--- src/rtl/fetch_unit.sv ---
// fetch_unit -- instruction-fetch stage.
// Owns the program counter, presents it as the instruction-memory byte address,
// and registers the returned word plus its PC into the IF/ID register.
// Handles start/halt sequencing, stalls, branch/jump redirects (which insert a
// bubble) and a saturating count of captured instructions.
//
// Ports:
//   clk, rst_n        clock, asynchronous active-low reset
//   start             level; leaves IDLE
//   stall             hold PC and IF/ID this cycle
//   br_taken, jmp_en  redirect requests (branch wins when both are high)
//   redir_pc4         PC+4 of the redirecting instruction
//   br_imm            signed word offset for branches
//   jmp_idx           26-bit jump index
//   inst_addr         byte address to instruction memory (= pc)
//   inst              instruction word for inst_addr, same cycle
//   id_pc, id_pc4     PC / PC+4 of the IF/ID instruction
//   id_inst, id_valid IF/ID instruction and its valid flag
//   fetch_cnt         saturating count of valid captures
//   halted            high once the fetch has reached HALT
module fetch_unit #(
   parameter logic [31:0] RESET_PC = 32'h0000_0000,
   parameter logic [31:0] PC_LIMIT = 32'h0000_0024,
   parameter int          CNT_W    = 16
) (
   input  logic             clk,
   input  logic             rst_n,
   input  logic             start,
   input  logic             stall,
   input  logic             br_taken,
   input  logic             jmp_en,
   input  logic [31:0]      redir_pc4,
   input  logic [15:0]      br_imm,
   input  logic [25:0]      jmp_idx,
   output logic [31:0]      inst_addr,
   input  logic [31:0]      inst,
   output logic [31:0]      id_pc,
   output logic [31:0]      id_pc4,
   output logic [31:0]      id_inst,
   output logic             id_valid,
   output logic [CNT_W-1:0] fetch_cnt,
   output logic             halted
);

   typedef enum logic [1:0] {S_IDLE, S_RUN, S_HALT} state_t;

   state_t      state;
   logic [31:0] pc;
   logic [31:0] br_target;
   logic [31:0] jmp_target;
   logic [31:0] redir_target;
   logic        redirect;

   assign inst_addr = pc;

   always_comb begin
      br_target    = redir_pc4 + {{14{br_imm[15]}}, br_imm, 2'b00};
      jmp_target   = {redir_pc4[31:28], jmp_idx, 2'b00};
      redir_target = br_taken ? br_target : jmp_target;
      redirect     = br_taken | jmp_en;
   end

   always_ff @(posedge clk or negedge rst_n) begin
      if (!rst_n) begin
         state     <= S_IDLE;
         pc        <= RESET_PC;
         id_pc     <= '0;
         id_pc4    <= '0;
         id_inst   <= '0;
         id_valid  <= 1'b0;
         fetch_cnt <= '0;
         halted    <= 1'b0;
      end else begin
         case (state)
            S_IDLE: begin
               id_valid <= 1'b0;
               if (start) state <= S_RUN;
            end
            S_RUN: begin
               // Redirect beats both the limit check and stall. A target past
               // the limit is caught by the limit check on the following edge.
               if (redirect) begin
                  pc       <= redir_target;
                  id_valid <= 1'b0;
                  id_inst  <= '0;
               end else if (pc >= PC_LIMIT) begin
                  state    <= S_HALT;
                  halted   <= 1'b1;
                  id_valid <= 1'b0;
               end else if (!stall) begin
                  id_pc    <= pc;
                  id_pc4   <= pc + 32'd4;
                  id_inst  <= inst;
                  id_valid <= 1'b1;
                  pc       <= pc + 32'd4;
                  if (fetch_cnt != {CNT_W{1'b1}}) fetch_cnt <= fetch_cnt + 1'b1;
               end
            end
            S_HALT: begin
               id_valid <= 1'b0;
               halted   <= 1'b1;
            end
            default: begin
               state    <= S_IDLE;
               id_valid <= 1'b0;
            end
         endcase
      end
   end

endmodule

--- config.mk ---
export PLATFORM = ihp-sg13g2
export DESIGN_NAME = fetch_unit
export DESIGN_NICKNAME = d
export VERILOG_FILES = /design/src/rtl/fetch_unit.sv
export SDC_FILE = /design/constraint.sdc
export NUM_CORES = 1
export LEC_CHECK = 0
export BUFFER_PORTS_ARGS = -buffer_cell sg13g2_buf_2
export CAP_MARGIN = 20
export CORE_MARGIN = 20
export CORE_UTILIZATION = 50
export CTS_CLUSTER_DIAMETER = 40
export DETAILED_ROUTE_END_ITERATION = 8
export PLACE_DENSITY = 0.8
export SYNTH_ARGS = -nofsm -noshare
export SYNTH_HDL_FRONTEND = slang
export SYNTH_SLANG_ARGS = --single-unit
--- constraint.sdc ---
create_clock -name clk -period 2.3 [get_ports clk]
set_input_delay 0.345 -clock clk [delete_from_list [all_inputs] [get_ports clk]]
set_output_delay 0.345 -clock clk [all_outputs]
set_load 0.03 [all_outputs]
======== Word-level counts from Yosys, hierarchy flattened ========
Index checks and enable logic that the tools add are counted.
operators by class
  add/sub/neg operators ................... 3
  order comparisons ....................... 1
  equality and inequality tests ........... 9
  muxes and demuxes ....................... 18
  bitwise logic cells ..................... 5
  reduce and logical (&&, ||, !) cells .... 7
operator list
  cell                                                                 number
  2-to-1 mux 32 bit                                                    7
  adder 32 x 3 -> 32 bit (second input constant)                       1
  adder 32 bit                                                         1
  greater-or-equal comparator 32 x 6 -> 1 bit (second input constant)  1
  adder 16 x 1 -> 16 bit (second input constant)                       1
  inequality test 16 bit (second input constant)                       1
  inequality test 2 bit (second input constant)                        4
  AND reduction 4 bit                                                  2
  2-to-1 mux 1 bit                                                     6
  2-to-1 mux 2 bit                                                     3
  one-hot mux 2 bit (3 select lines)                                   1
  AND reduction 3 bit                                                  2
  AND reduction 5 bit                                                  1
  inequality test 4 bit (second input constant)                        1
  inverter 1 bit                                                       4
  equality test 2 x 1 -> 1 bit (second input constant)                 1
  equality test 2 bit (second input constant)                          1
  zero test 2 bit                                                      1
  inequality test 2 x 1 -> 1 bit (second input constant)               1
  one-hot mux 1 bit (2 select lines)                                   1
  nonzero test 2 bit                                                   1
  bitwise OR 1 bit                                                     1
storage, ports and cells
  register bits ........................... 148
  bits of input ports ..................... 112
  output and inout bits ................... 146
  word-level logic and storage cells ...... 51

======== Depth between registers and ports, before layout ========
Gate-level depths: netlist of run 1.
  depth after elaboration ................. 4
  mapped depth ............................ 13
  mapped depth without buffers ............ 10

======== Worst setup path before layout of run 1 ========
OpenSTA, ideal clock, no wires.
  path type ............................... input to register
  start point ............................. input br_imm[3]
  end point ............................... register pc[31] (netlist: inst_addr[31])
  library setup time ...................... 119 ps
  arrival time ............................ 1716 ps
  data required time ...................... 2181 ps
  slack ................................... 465 ps
  stages .................................. 13
  path buffers ............................ 3
  cell sequence ........................... xnor2_1 nor3_2 a21o_1 buf_4 a21o_2 buf_8 a221oi_1 nor3_2 buf_8 and4_1 a22oi_1 a21o_1 a21o_1
on the way
  longest elaborated chain between the ends .. 3
ends and longest elaborated chain
  what                    line  source
  start: declaration      33    input logic [15:0] br_imm,
  adder 32 bit            57    br_target = redir_pc4 + {{14{br_imm[15]}}, br_imm, 2'b00};
  2-to-1 mux 32 bit       59    redir_target = br_taken ? br_target : jmp_target;
  2-to-1 mux 32 bit       82    if (redirect) begin
  end signal: assignment  83    pc <= redir_target;
  end signal: assignment  95    pc <= pc + 32'd4;
  end: declaration        48    logic [31:0] pc;
No other way between the ends.
A chain may end at the register's enable or synchronous reset.

======== Worst setup path in the final report of run 1 ========
  start point ............................. register pc[27] (netlist: inst_addr[27])
  end point ............................... register id_pc[29]
on the way
  longest elaborated chain between the ends .. 3
ends and longest elaborated chain
  what                                         line  source
  greater-or-equal comparator 32 x 6 -> 1 bit  86    end else if (pc >= PC_LIMIT) begin
  inverter 1 bit (no source line)              -
  AND reduction 4 bit (no source line)         -
  end signal: assignment                       91    id_pc <= pc;
  end: declaration                             37    output logic [31:0] id_pc,
No other way between the ends.

==> summary.txt, run 1 <==
Maximum Capacitance Violations -> 0
clock insertion delay at the later pin of the skew report -> 0.37 ns
initial antenna violation count -> 0
die height -> 204 um
total negative slack -> 0 ns
combinational share of power -> 20.2%
Slew HR -> 79.9%
hold depth -> 3
status -> finished, violations left
Fin. Hold Viols -> 0
DR WL/cell -> 30.0 um
Hold WC Path Type -> input pin to flop
Cells after Synth -> 777
Most Crowded Layer GR -> Metal2
Util after Layout -> 66.8%
detail-routed via count per cell -> 6.05
Flop pwr share -> 47.9%
clock sinks -> 146
post-CTS sizing -> 0
YS warnings -> 1
initial core utilization -> 51.6%
pwr/cell area -> 541 nW/um2
Worst path max stage delay -> 0.24 ns
failing checks -> fanout limit
R2R depth -> 9
Final period util -> 84.1%
First-pass DRT Iterations -> 4
CP Cell Sequence -> nor4_1 -> nand3_1 -> nor4_2 -> nand3b_1 -> buf_1 -> buf_2 -> buf_1 -> buf_1 -> and2_1
vias in the first global route -> 6708
min-delay src -> inst[31]
routed via count -> 6756
CTS tree -> built
crit-path most repeated cell -> buf_1
clk_skew -> 0.00950 ns
CTS Buf Count -> 49
DR DRC count -> 0
Crit. End Element -> flop
crit start category -> flop
P_leak -> 0.665 uW
postcts setup bufs -> 0
Clock power frac -> 31.9%
fraction of layout cells with a size suffix above 1 -> 29.0%
largest buffer count on any clock path -> 3
max-fanout violation count -> 1
crit path max fanout -> 8
syn_area_per_cell -> 17.2 um2
Nets -> 1216
max-slew violations -> 0
Well Taps -> 0
Routed Antenna Nets -> 0
FP Rows -> 42
Seq/Total Area, Yosys -> 53.5%
Yosys cell types -> 37
Final min period -> 1.93 ns
largest net degree at the start of global routing -> 17
post-synth top area cell -> dfrbpq_1
WP data required -> 2.55 ns
Metal2 Use GR -> 27.1%
Iter 0 DRT Violations -> 392
WHS Endpoint -> id_inst[31]$_DFFE_PN0P_
IO Pins -> 258
Sw Ratio -> 25.9%
critical path's slowest cell -> nor4_2
Clock Pin Slew Worst Setup and Hold Paths -> 0.03 ns
worst vdd ir -> 6.36 mV
RSZ-0062 raised after global routing -> false
Metal4 GRT Util -> 0.297%
fillers -> 1240
port bufs -> 257
Int Power -> 6950 uW
NetSw -> 2430 uW
Worst Tran Pin Value -> 0.503 ns
Root Driver -> buf_8
Die W -> 204 um
Arr. time, crit path -> 2.19 ns
Synth Flop Type -> dfrbpq_1
Fmax -> 0.517 GHz
reg2reg setup slack -> 0.37 ns
RR Startpoint -> inst_addr[27]$_DFFE_PN0P_
ant diodes -> 0
final setup vio count -> 0
routability congestion estimate -> 0.582
synth-to-layout area growth -> 29.5%
Net Count, Synth -> 889
final total power -> 9380 uW
hold_buf cts -> 0
GRT Util Overall -> 10.5%
main area contributors after synthesis -> dfrbpq_1 (54%), o21ai_1 (5.7%), xnor2_1 (4.7%), and2_1 (4.1%), nand3_1 (3.6%)
Post-Syn Area -> 13400 um2
flops & latches, synth -> 146
area share of the largest cell type after synthesis -> 53.5%
Routed WL -> 33500 um
Remaining Overflow, GRT -> 0
r2r endpoint -> id_pc[29]$_DFFE_PN0P_
die footprint -> 41400 um2
Core Area -> 25900 um2
H-tree depth -> 5
Metal3 GRT Util -> 16.1%
global-route wire length before repair -> 49800 um
HPWL Detailed -> 25900 um
CP Class -> flop to flop
[power by group through the flow]
stage          clock (uW)  sequential (uW)  combinational [uW]
6_report             2990             4490                1900
5_1_grt              3140             4540                2060
4_1_cts              3010             4490                1910
3_5_place_dp            0             4510                1900
3_3_place_gp            0             4500                1870
2_1_floorplan           0             4880                 718
[stage by stage]
stage	worst slack (ns)	cell area (um2)	instances	hold WS, ns
3_3_place_gp	0.185	15700	1053	0.262
2_1_floorplan	0.465	13400	777	0.291
6_report	0.366	17300	1116	0.143
3_5_place_dp	0.125	15700	1053	0.264
5_1_grt	0.216	17300	1116	0.116
4_1_cts	0.398	17300	1116	0.108
[cells in the mapped netlist, types with 9 or more instances]
| cell type | number |
|---|---|
| dfrbpq_1 | 146 |
| buf_1 | 36 |
| a21o_1 | 16 |
| a21oi_1 | 20 |
| inv_1 | 50 |
| nand2b_1 | 13 |
| a221oi_1 | 9 |
| xnor2_1 | 43 |
| xor2_1 | 16 |
| a22oi_1 | 23 |
| nor4_1 | 12 |
| mux2_1 | 15 |
| nand3_1 | 53 |
| nor2_1 | 30 |
| nand2_1 | 56 |
| o21ai_1 | 84 |
| and2_1 | 60 |
| and3_1 | 12 |
| nand4_1 | 18 |
| nor3_1 | 15 |
[worst max-delay path by stage]
stage | cells past startpoint | start | end
2_1_floorplan | 13 | br_imm[3] | inst_addr[31]$_DFFE_PN0P_
3_3_place_gp | 12 | br_imm[3] | inst_addr[23]$_DFFE_PN0P_
3_5_place_dp | 12 | br_imm[3] | inst_addr[29]$_DFFE_PN0P_
4_1_cts | 9 | inst_addr[27]$_DFFE_PN0P_ | id_pc[23]$_DFFE_PN0P_
5_1_grt | 9 | inst_addr[27]$_DFFE_PN0P_ | id_pc4[7]$_DFFE_PN0P_
6_report | 9 | inst_addr[27]$_DFFE_PN0P_ | id_pc[29]$_DFFE_PN0P_
[critical path: cells and delay by family, from the launching register on]
| kind | cells | cell delay [ns] |
|---|---|---|
| buf+inv | 4 | 0.65 |
| simple gates | 5 | 0.98 |
| flops | 1 | 0.21 |
[cell type report]
class                           instances  area, um2  area share [%]
Sequential cell                       146       7150            41.3
Multi-Input combinational cell        528       5450            31.5
Timing Repair Buffer                  327       2850            16.5
Clock buffer                           49       1500            8.69
Inverter                               52        287            1.66
Clock inverter                         14       76.2           0.440
[logic make-up (layout without fill, tap and decap cells)]
group | count (synthesis) | after routing | synth area share, %
multiplexers | 16 | 16 | 2.19
flip-flops | 146 | 146 | 53.5
AND/OR/NAND/NOR | 298 | 298 | 20.4
AO/OA/AOI/OAI | 155 | 155 | 11.7
buffers and inverters | 103 | 442 | 5.75
XOR/XNOR | 59 | 59 | 6.41
[layer usage]
metal	vias up	share of wire [%]	wire, um
Metal1	3448	-	-
Metal2	3117	53	17800
Metal3	191	43	14400
Metal4	0	3.6	1220
Metal5	-	0	0
[state kept, by name, summed over array words and instances (netlist names)]
signal	flops
id_inst	32
inst_addr	32
state	2
fetch_cnt	16
id_valid	1
halted	1
id_pc4	30
id_pc	32
[layout by cell type (no fill, tap or decap)]
cell type and instances:
and2_1 60, a21o_2 1, o21ai_1 84, a22oi_1 23, nand2_2 1, and3_1 12
nand3_1 53, nor4_2 1, nor2_1 30, nand2b_1 13, inv_2 2, nor4_1 12
nor2b_1 7, buf_16 16, or4_1 4, mux2_2 1, and4_1 3, a21oi_2 2
xor2_1 16, or2_1 6, or3_1 1, a21o_1 16, inv_1 64, a21oi_1 20
a221oi_1 9, nor3_2 2, xnor2_1 43, nor3_1 15, nand2_1 56, buf_8 33
buf_2 263, mux2_1 15, nand4_1 18, nor2_2 2, buf_1 64, dfrbpq_1 146
nand3b_1 2
Note: power is estimated with default switching activity, not from simulation.
==> inputs of run 2 (changes only) <==
Settings changed: ABC_AREA from default to 1.
Clock period 2.3 ns to 1.9 ns, I/O delays scaled along.
==> summary.txt, run 2 <==
largest net degree at the start of global routing -> 17
reg2reg setup slack -> -0.08 ns
IO Pins -> 258
FP Rows -> 42
clk_skew -> 0.0117 ns
clock sinks -> 146
final setup vio count -> 13
Hold WC Path Type -> input pin to flop
detail-routed via count per cell -> 5.60
Die W -> 203 um
RR Startpoint -> inst_addr[3]$_DFFE_PN0P_
initial antenna violation count -> 0
post-synth top area cell -> dfrbpq_1
die footprint -> 41400 um2
pwr/cell area -> 624 nW/um2
largest buffer count on any clock path -> 3
Clock Pin Slew Worst Setup and Hold Paths -> 0.03 ns
Synth Flop Type -> dfrbpq_1
crit start category -> flop
fraction of layout cells with a size suffix above 1 -> 31.1%
CTS Buf Count -> 49
status -> finished, violations left
Hold WS -> 0.0894 ns
Post-Syn Area -> 13300 um2
Crit. End Element -> flop
Fmax -> 0.504 GHz
global-route wire length before repair -> 51500 um
Core Area -> 25900 um2
Remaining Overflow, GRT -> 0
fillers -> 1201
WP data required -> 2.13 ns
GRT Util Overall -> 10.9%
initial core utilization -> 51.5%
Net Count, Synth -> 960
Worst Tran Pin Value -> 0.280 ns
ant diodes -> 0
top post-synthesis cells by count -> dfrbpq_1 (146), inv_1 (121), o21ai_1 (81)
syn_area_per_cell -> 15.7 um2
port bufs -> 257
Arr. time, crit path -> 2.21 ns
Nets -> 1414
YS warnings -> 1
routability congestion estimate -> 0.607
First-pass DRT Iterations -> 4
failing checks -> fanout limit, setup timing
synth-to-layout area growth -> 38.6%
CTS tree -> built
Root Driver -> buf_8
DR WL/cell -> 27.2 um
area share of the largest cell type after synthesis -> 53.6%
crit path max fanout -> 2
WHS Endpoint -> id_inst[8]$_DFFE_PN0P_
CP Class -> flop to flop
clock insertion delay at the later pin of the skew report -> 0.37 ns
Seq/Total Area, Yosys -> 53.6%
count leader, synth -> dfrbpq_1
HPWL Detailed -> 26500 um
H-tree depth -> 5
final worst slack -> -0.0849 ns
hold depth -> 3
max-fanout violation count -> 1
min-delay src -> inst[8]
die height -> 203 um
Well Taps -> 0
Maximum Capacitance Violations -> 0
vias in the first global route -> 7197
hold_buf cts -> 0
Routed Antenna Nets -> 0
main area contributors after synthesis -> dfrbpq_1 (54%), o21ai_1 (5.5%), inv_1 (4.9%), nand3_1 (4.7%), nor2b_1 (4.1%)
Util after Layout -> 71.4%
routed via count -> 7363
Final min period -> 1.98 ns
r2r endpoint -> inst_addr[26]$_DFFE_PN0P_
Slew HR -> 88.8%
worst vdd ir -> 12.3 mV
Final period util -> 104%
commonest cells after routing, fill and taps aside -> buf_2 (273), buf_1 (162), dfrbpq_1 (141), inv_1 (129), o21ai_1 (81)
Cells after Synth -> 848
RSZ-0062 raised after global routing -> true
Iter 0 DRT Violations -> 386
R2R depth -> 15
max-slew violations -> 0
P_leak -> 0.605 uW
DR DRC count -> 0
flops & latches, synth -> 146
Yosys cell types -> 32
commonest non-fill, non-tap cell in the layout -> buf_2
Routed WL -> 35700 um
Fin. Hold Viols -> 0
==> run 2: cell count changes after synthesis, moves of 10 or more <==
cell / delta
nand2_2: +25
and2_1: -55
xnor2_1: -22
a21oi_1: +37
nor2b_1: +54
nor2_1: +33
nand3_1: +16
nand4_1: -10
and3_1: -10
mux2_1: -14
inv_1: +71
==> run 2: what timing repair did <==
action                     CTS  global route
setup endpoints to repair    8            94
hold endpoints to repair     0             0
resized for setup            3            47
pin swaps                    1            25
setup buffers               14            33
cloned                       0             0
==> run 2: power by group <==
group	total, uW	switching, uW	internal (uW)
Combinational	2610	1690	914
Clock	3650	1130	2520
Sequential	5290	274	5010
Total	11500	3100	8440
==> run 2: area by class of cell <==
type	count	area [um2]	area share, %
Inverter	124	702	3.80
Clock buffer	49	1500	8.13
Sequential cell	146	7160	38.7
Clock inverter	14	76.2	0.412
Timing Repair Buffer	441	3790	20.5
Multi-Input combinational cell	540	5250	28.4
==> run 2: how the worst max path moves through the flow <==
stage                                   startpoint  depth (start not counted)  slack, ns                         to
after floorplan                       redir_pc4[2]                         23     -0.003  inst_addr[31]$_DFFE_PN0P_
after global placement                redir_pc4[2]                         28      -0.15  inst_addr[26]$_DFFE_PN0P_
after detailed placement              redir_pc4[6]                         28      -0.25  inst_addr[26]$_DFFE_PN0P_
after CTS                 inst_addr[3]$_DFFE_PN0P_                         15      -0.02  inst_addr[26]$_DFFE_PN0P_
after global routing      inst_addr[2]$_DFFE_PN0P_                         15      -0.27  inst_addr[26]$_DFFE_PN0P_
final                     inst_addr[3]$_DFFE_PN0P_                         15      -0.08  inst_addr[26]$_DFFE_PN0P_
==> run 2: metrics by stage <==
step	worst slack (ns)	TNS [ns]	instances	instance area, um2	total power, uW
global route	-0.268	-2.93	1314	18500	12000
CTS	-0.0205	-0.0280	1284	18000	11500
floorplan	-0.00340	-0.00340	848	13400	6760
finish	-0.0849	-0.520	1314	18500	11500
global placement	-0.153	-1.01	1206	16300	7760
detailed placement	-0.246	-1.79	1207	16300	7830
==> run 2: worst max-delay path, cell delays in order, from the launching register on <==
cell and delay (ns):
dfrbpq_2 0.19, nand2_2 0.06, nor3_2 0.10, nand3_1 0.16, nor4_2 0.17, nand3_1 0.16
nor3_2 0.11, nand3_1 0.12, nor4_2 0.10, and2_1 0.11, nand4_1 0.13, nor3_2 0.10
xnor2_1 0.08, nand2_1 0.05, nand4_1 0.14, o21ai_1 0.07
==> run 2: per-layer routing <==
| layer | vias to the layer above | global-route usage [%] | routed length (um) |
|---|---|---|---|
| Metal1 | 3790 | - | - |
| Metal2 | 3388 | 26.6 | 18400 |
| Metal3 | 185 | 17.7 | 15800 |
| Metal4 | 0 | 0.340 | 1480 |
| Metal5 | - | 0 | 0 |
==> run 2: cells by family after synthesis <==
| group | count (synthesis) | synth area share [%] |
|---|---|---|
| AOI/OAI and AO/OA | 171 | 12.2 |
| and+or+nand+nor | 329 | 21.5 |
| DFF | 146 | 53.6 |
| buffers and inverters | 162 | 8.28 |
| xor gates and xnor gates | 39 | 4.24 |
| muxes | 1 | 0.136 |
==> inputs of run 3 (changes only) <==
Settings changed: GPL_TIMING_DRIVEN from default to 0.
Clock period 1.9 ns to 2.2 ns, I/O delays scaled along.
==> summary.txt, run 3 (synthesized netlist as in run 2, its figures left out) <==
Final min period -> 2.09 ns
max-slew violations -> 0
crit path launch -> inst_addr[2]$_DFFE_PN0P_
Die W -> 203 um
DR WL/cell -> 28.9 um
cell family with most CP delay -> buffers and inverters
CTS Buf Count -> 49
Remaining Overflow, GRT -> 0
vias in the first global route -> 7201
commonest cells after routing, fill and taps aside -> buf_2 (262), dfrbpq_1 (141), inv_1 (131), buf_1 (109), o21ai_1 (81)
GRT Util Overall -> 11.5%
ant diodes -> 0
Routed WL -> 36200 um
largest net degree at the start of global routing -> 17
Worst Tran Pin Value -> 0.298 ns
Slew HR -> 88.1%
final worst slack -> 0.109 ns
Arr. time, crit path -> 2.33 ns
largest buffer count on any clock path -> 3
post-route cell area -> 18000 um2
Hold WC Path Type -> input pin to flop
worst vdd ir -> 19.1 mV
First-pass DRT Iterations -> 5
Core Area -> 25900 um2
clock insertion delay at the later pin of the skew report -> 0.37 ns
IO Pins -> 258
routability congestion estimate -> 0.600
CP Class -> flop to flop
Fin. Hold Viols -> 0
synth-to-layout area growth -> 34.7%
clk_skew -> 0.00879 ns
detail-routed via count per cell -> 5.66
CP Cell Sequence -> nand2_2 -> nor3_2 -> nand3_1 -> buf_1 -> buf_1 -> buf_1 -> buf_1 -> buf_1 -> buf_1 -> buf_1 -> buf_2 -> buf_2 -> buf_2 -> buf_1 -> buf_1 -> buf_1 -> buf_1 -> buf_1 -> nor2_2 -> a21oi_2 -> o21ai_1 -> nand4_1 -> o21ai_1
CTS tree -> built
Clock Pin Slew Worst Setup and Hold Paths -> 0.03 ns
Final period util -> 95.0%
pwr/cell area -> 555 nW/um2
Iter 0 DRT Violations -> 295
final setup vio count -> 0
buffer and inverter count on the worst path -> 15
hold_buf cts -> 0
H-tree depth -> 5
FP Rows -> 42
Fmax -> 0.478 GHz
HPWL Detailed -> 27700 um
failing checks -> fanout limit
clock sinks -> 146
Crit. End Element -> flop
DR DRC count -> 0
port bufs -> 256
Metal3 GRT Util -> 18.9%
max-fanout violation count -> 1
initial core utilization -> 51.5%
global-route wire length before repair -> 53700 um
crit-path most repeated cell -> buf_1
Seq. cell area -> 7160 um2
commonest non-fill, non-tap cell in the layout -> buf_2
Placed Area -> 16100 um2
crit path max fanout -> 5
fraction of layout cells with a size suffix above 1 -> 29.9%
reg2reg setup slack -> 0.11 ns
fillers -> 1213
RSZ-0062 raised after global routing -> true
Routed Antenna Nets -> 0
Metal2 Use GR -> 27.9%
status -> finished, violations left
die height -> 203 um
WP data required -> 2.44 ns
Maximum Capacitance Violations -> 0
die footprint -> 41400 um2
crit start category -> flop
Nets -> 1353
routed via count -> 7088
min-delay src -> inst[14]
RR Startpoint -> inst_addr[2]$_DFFE_PN0P_
P_leak -> 0.634 uW
Place WS -> -0.224 ns
multi-input combinational cell area -> 5150 um2
Most Crowded Layer GR -> Metal2
critical path's slowest cell -> dfrbpq_2
Worst path max stage delay -> 0.20 ns
Well Taps -> 0
Metal4 GRT Util -> 0.319%
initial antenna violation count -> 0
Root Driver -> buf_8
[run 3: cell count changes in the layout (fill, tap and decap cells not counted), moves of 3 or more]
cell,change
buf_1,-53
nand2_2,-7
buf_8,+3
nor2_2,-9
nand2_1,+7
nor2_1,+9
buf_2,-11
[run 3: stage by stage]
step	power (uW)	cells	setup TNS, ns	util (%)	hold slack (ns)
after floorplan	5830	848	0	-	0.329
after global placement	6670	1104	-9.21	60.5	0.264
after detailed placement	6780	1162	-5.90	62.1	0.266
after CTS	9930	1241	0	68.7	0.103
after global routing	10300	1253	-0.0849	69.4	0.0929
final	9970	1253	0	69.4	0.126
[run 3: cell type report]
type | count | area share, %
flip-flops and latches | 146 | 39.9
plain buffers | 38 | 2.35
multi-input cells | 540 | 28.7
repair buffers | 342 | 16.5
clock inverters | 14 | 0.424
inverters | 124 | 3.89
clock buffers | 49 | 8.37
[run 3: final timing paths]
path	end	cells after the start
setup / recovery	inst_addr[10]$_DFFE_PN0P_	23
hold / removal	id_inst[14]$_DFFE_PN0P_	3
setup reg to reg	inst_addr[10]$_DFFE_PN0P_	23
hold reg to reg	id_pc4[8]$_DFFE_PN0P_	1
max in group asynchronous	id_inst[28]$_DFFE_PN0P_	5
min in group asynchronous	id_inst[3]$_DFFE_PN0P_	3
[run 3: worst min-delay path: stages]
cell	delay, ns
buf_2	0.06
nand3_1	0.04
o21ai_1	0.04
[run 3: repair_timing]
action                     4_1_cts  5_1_grt
pin swaps                        1        9
gates resized for setup          5       23
hold endpoints to repair         0        0
setup endpoints to repair       32       48
setup buffers                   16       13
[run 3: layer usage]
layer / share of wire [%] / wire, um
Metal5: 0.044 / 16
Metal4: 3.6 / 1320
Metal3: 46 / 16600
Metal2: 50 / 18200
[run 3: where the power goes]
group	internal, uW	switching, uW
sequential	4330	254
clock	2170	972
combinational	769	1470
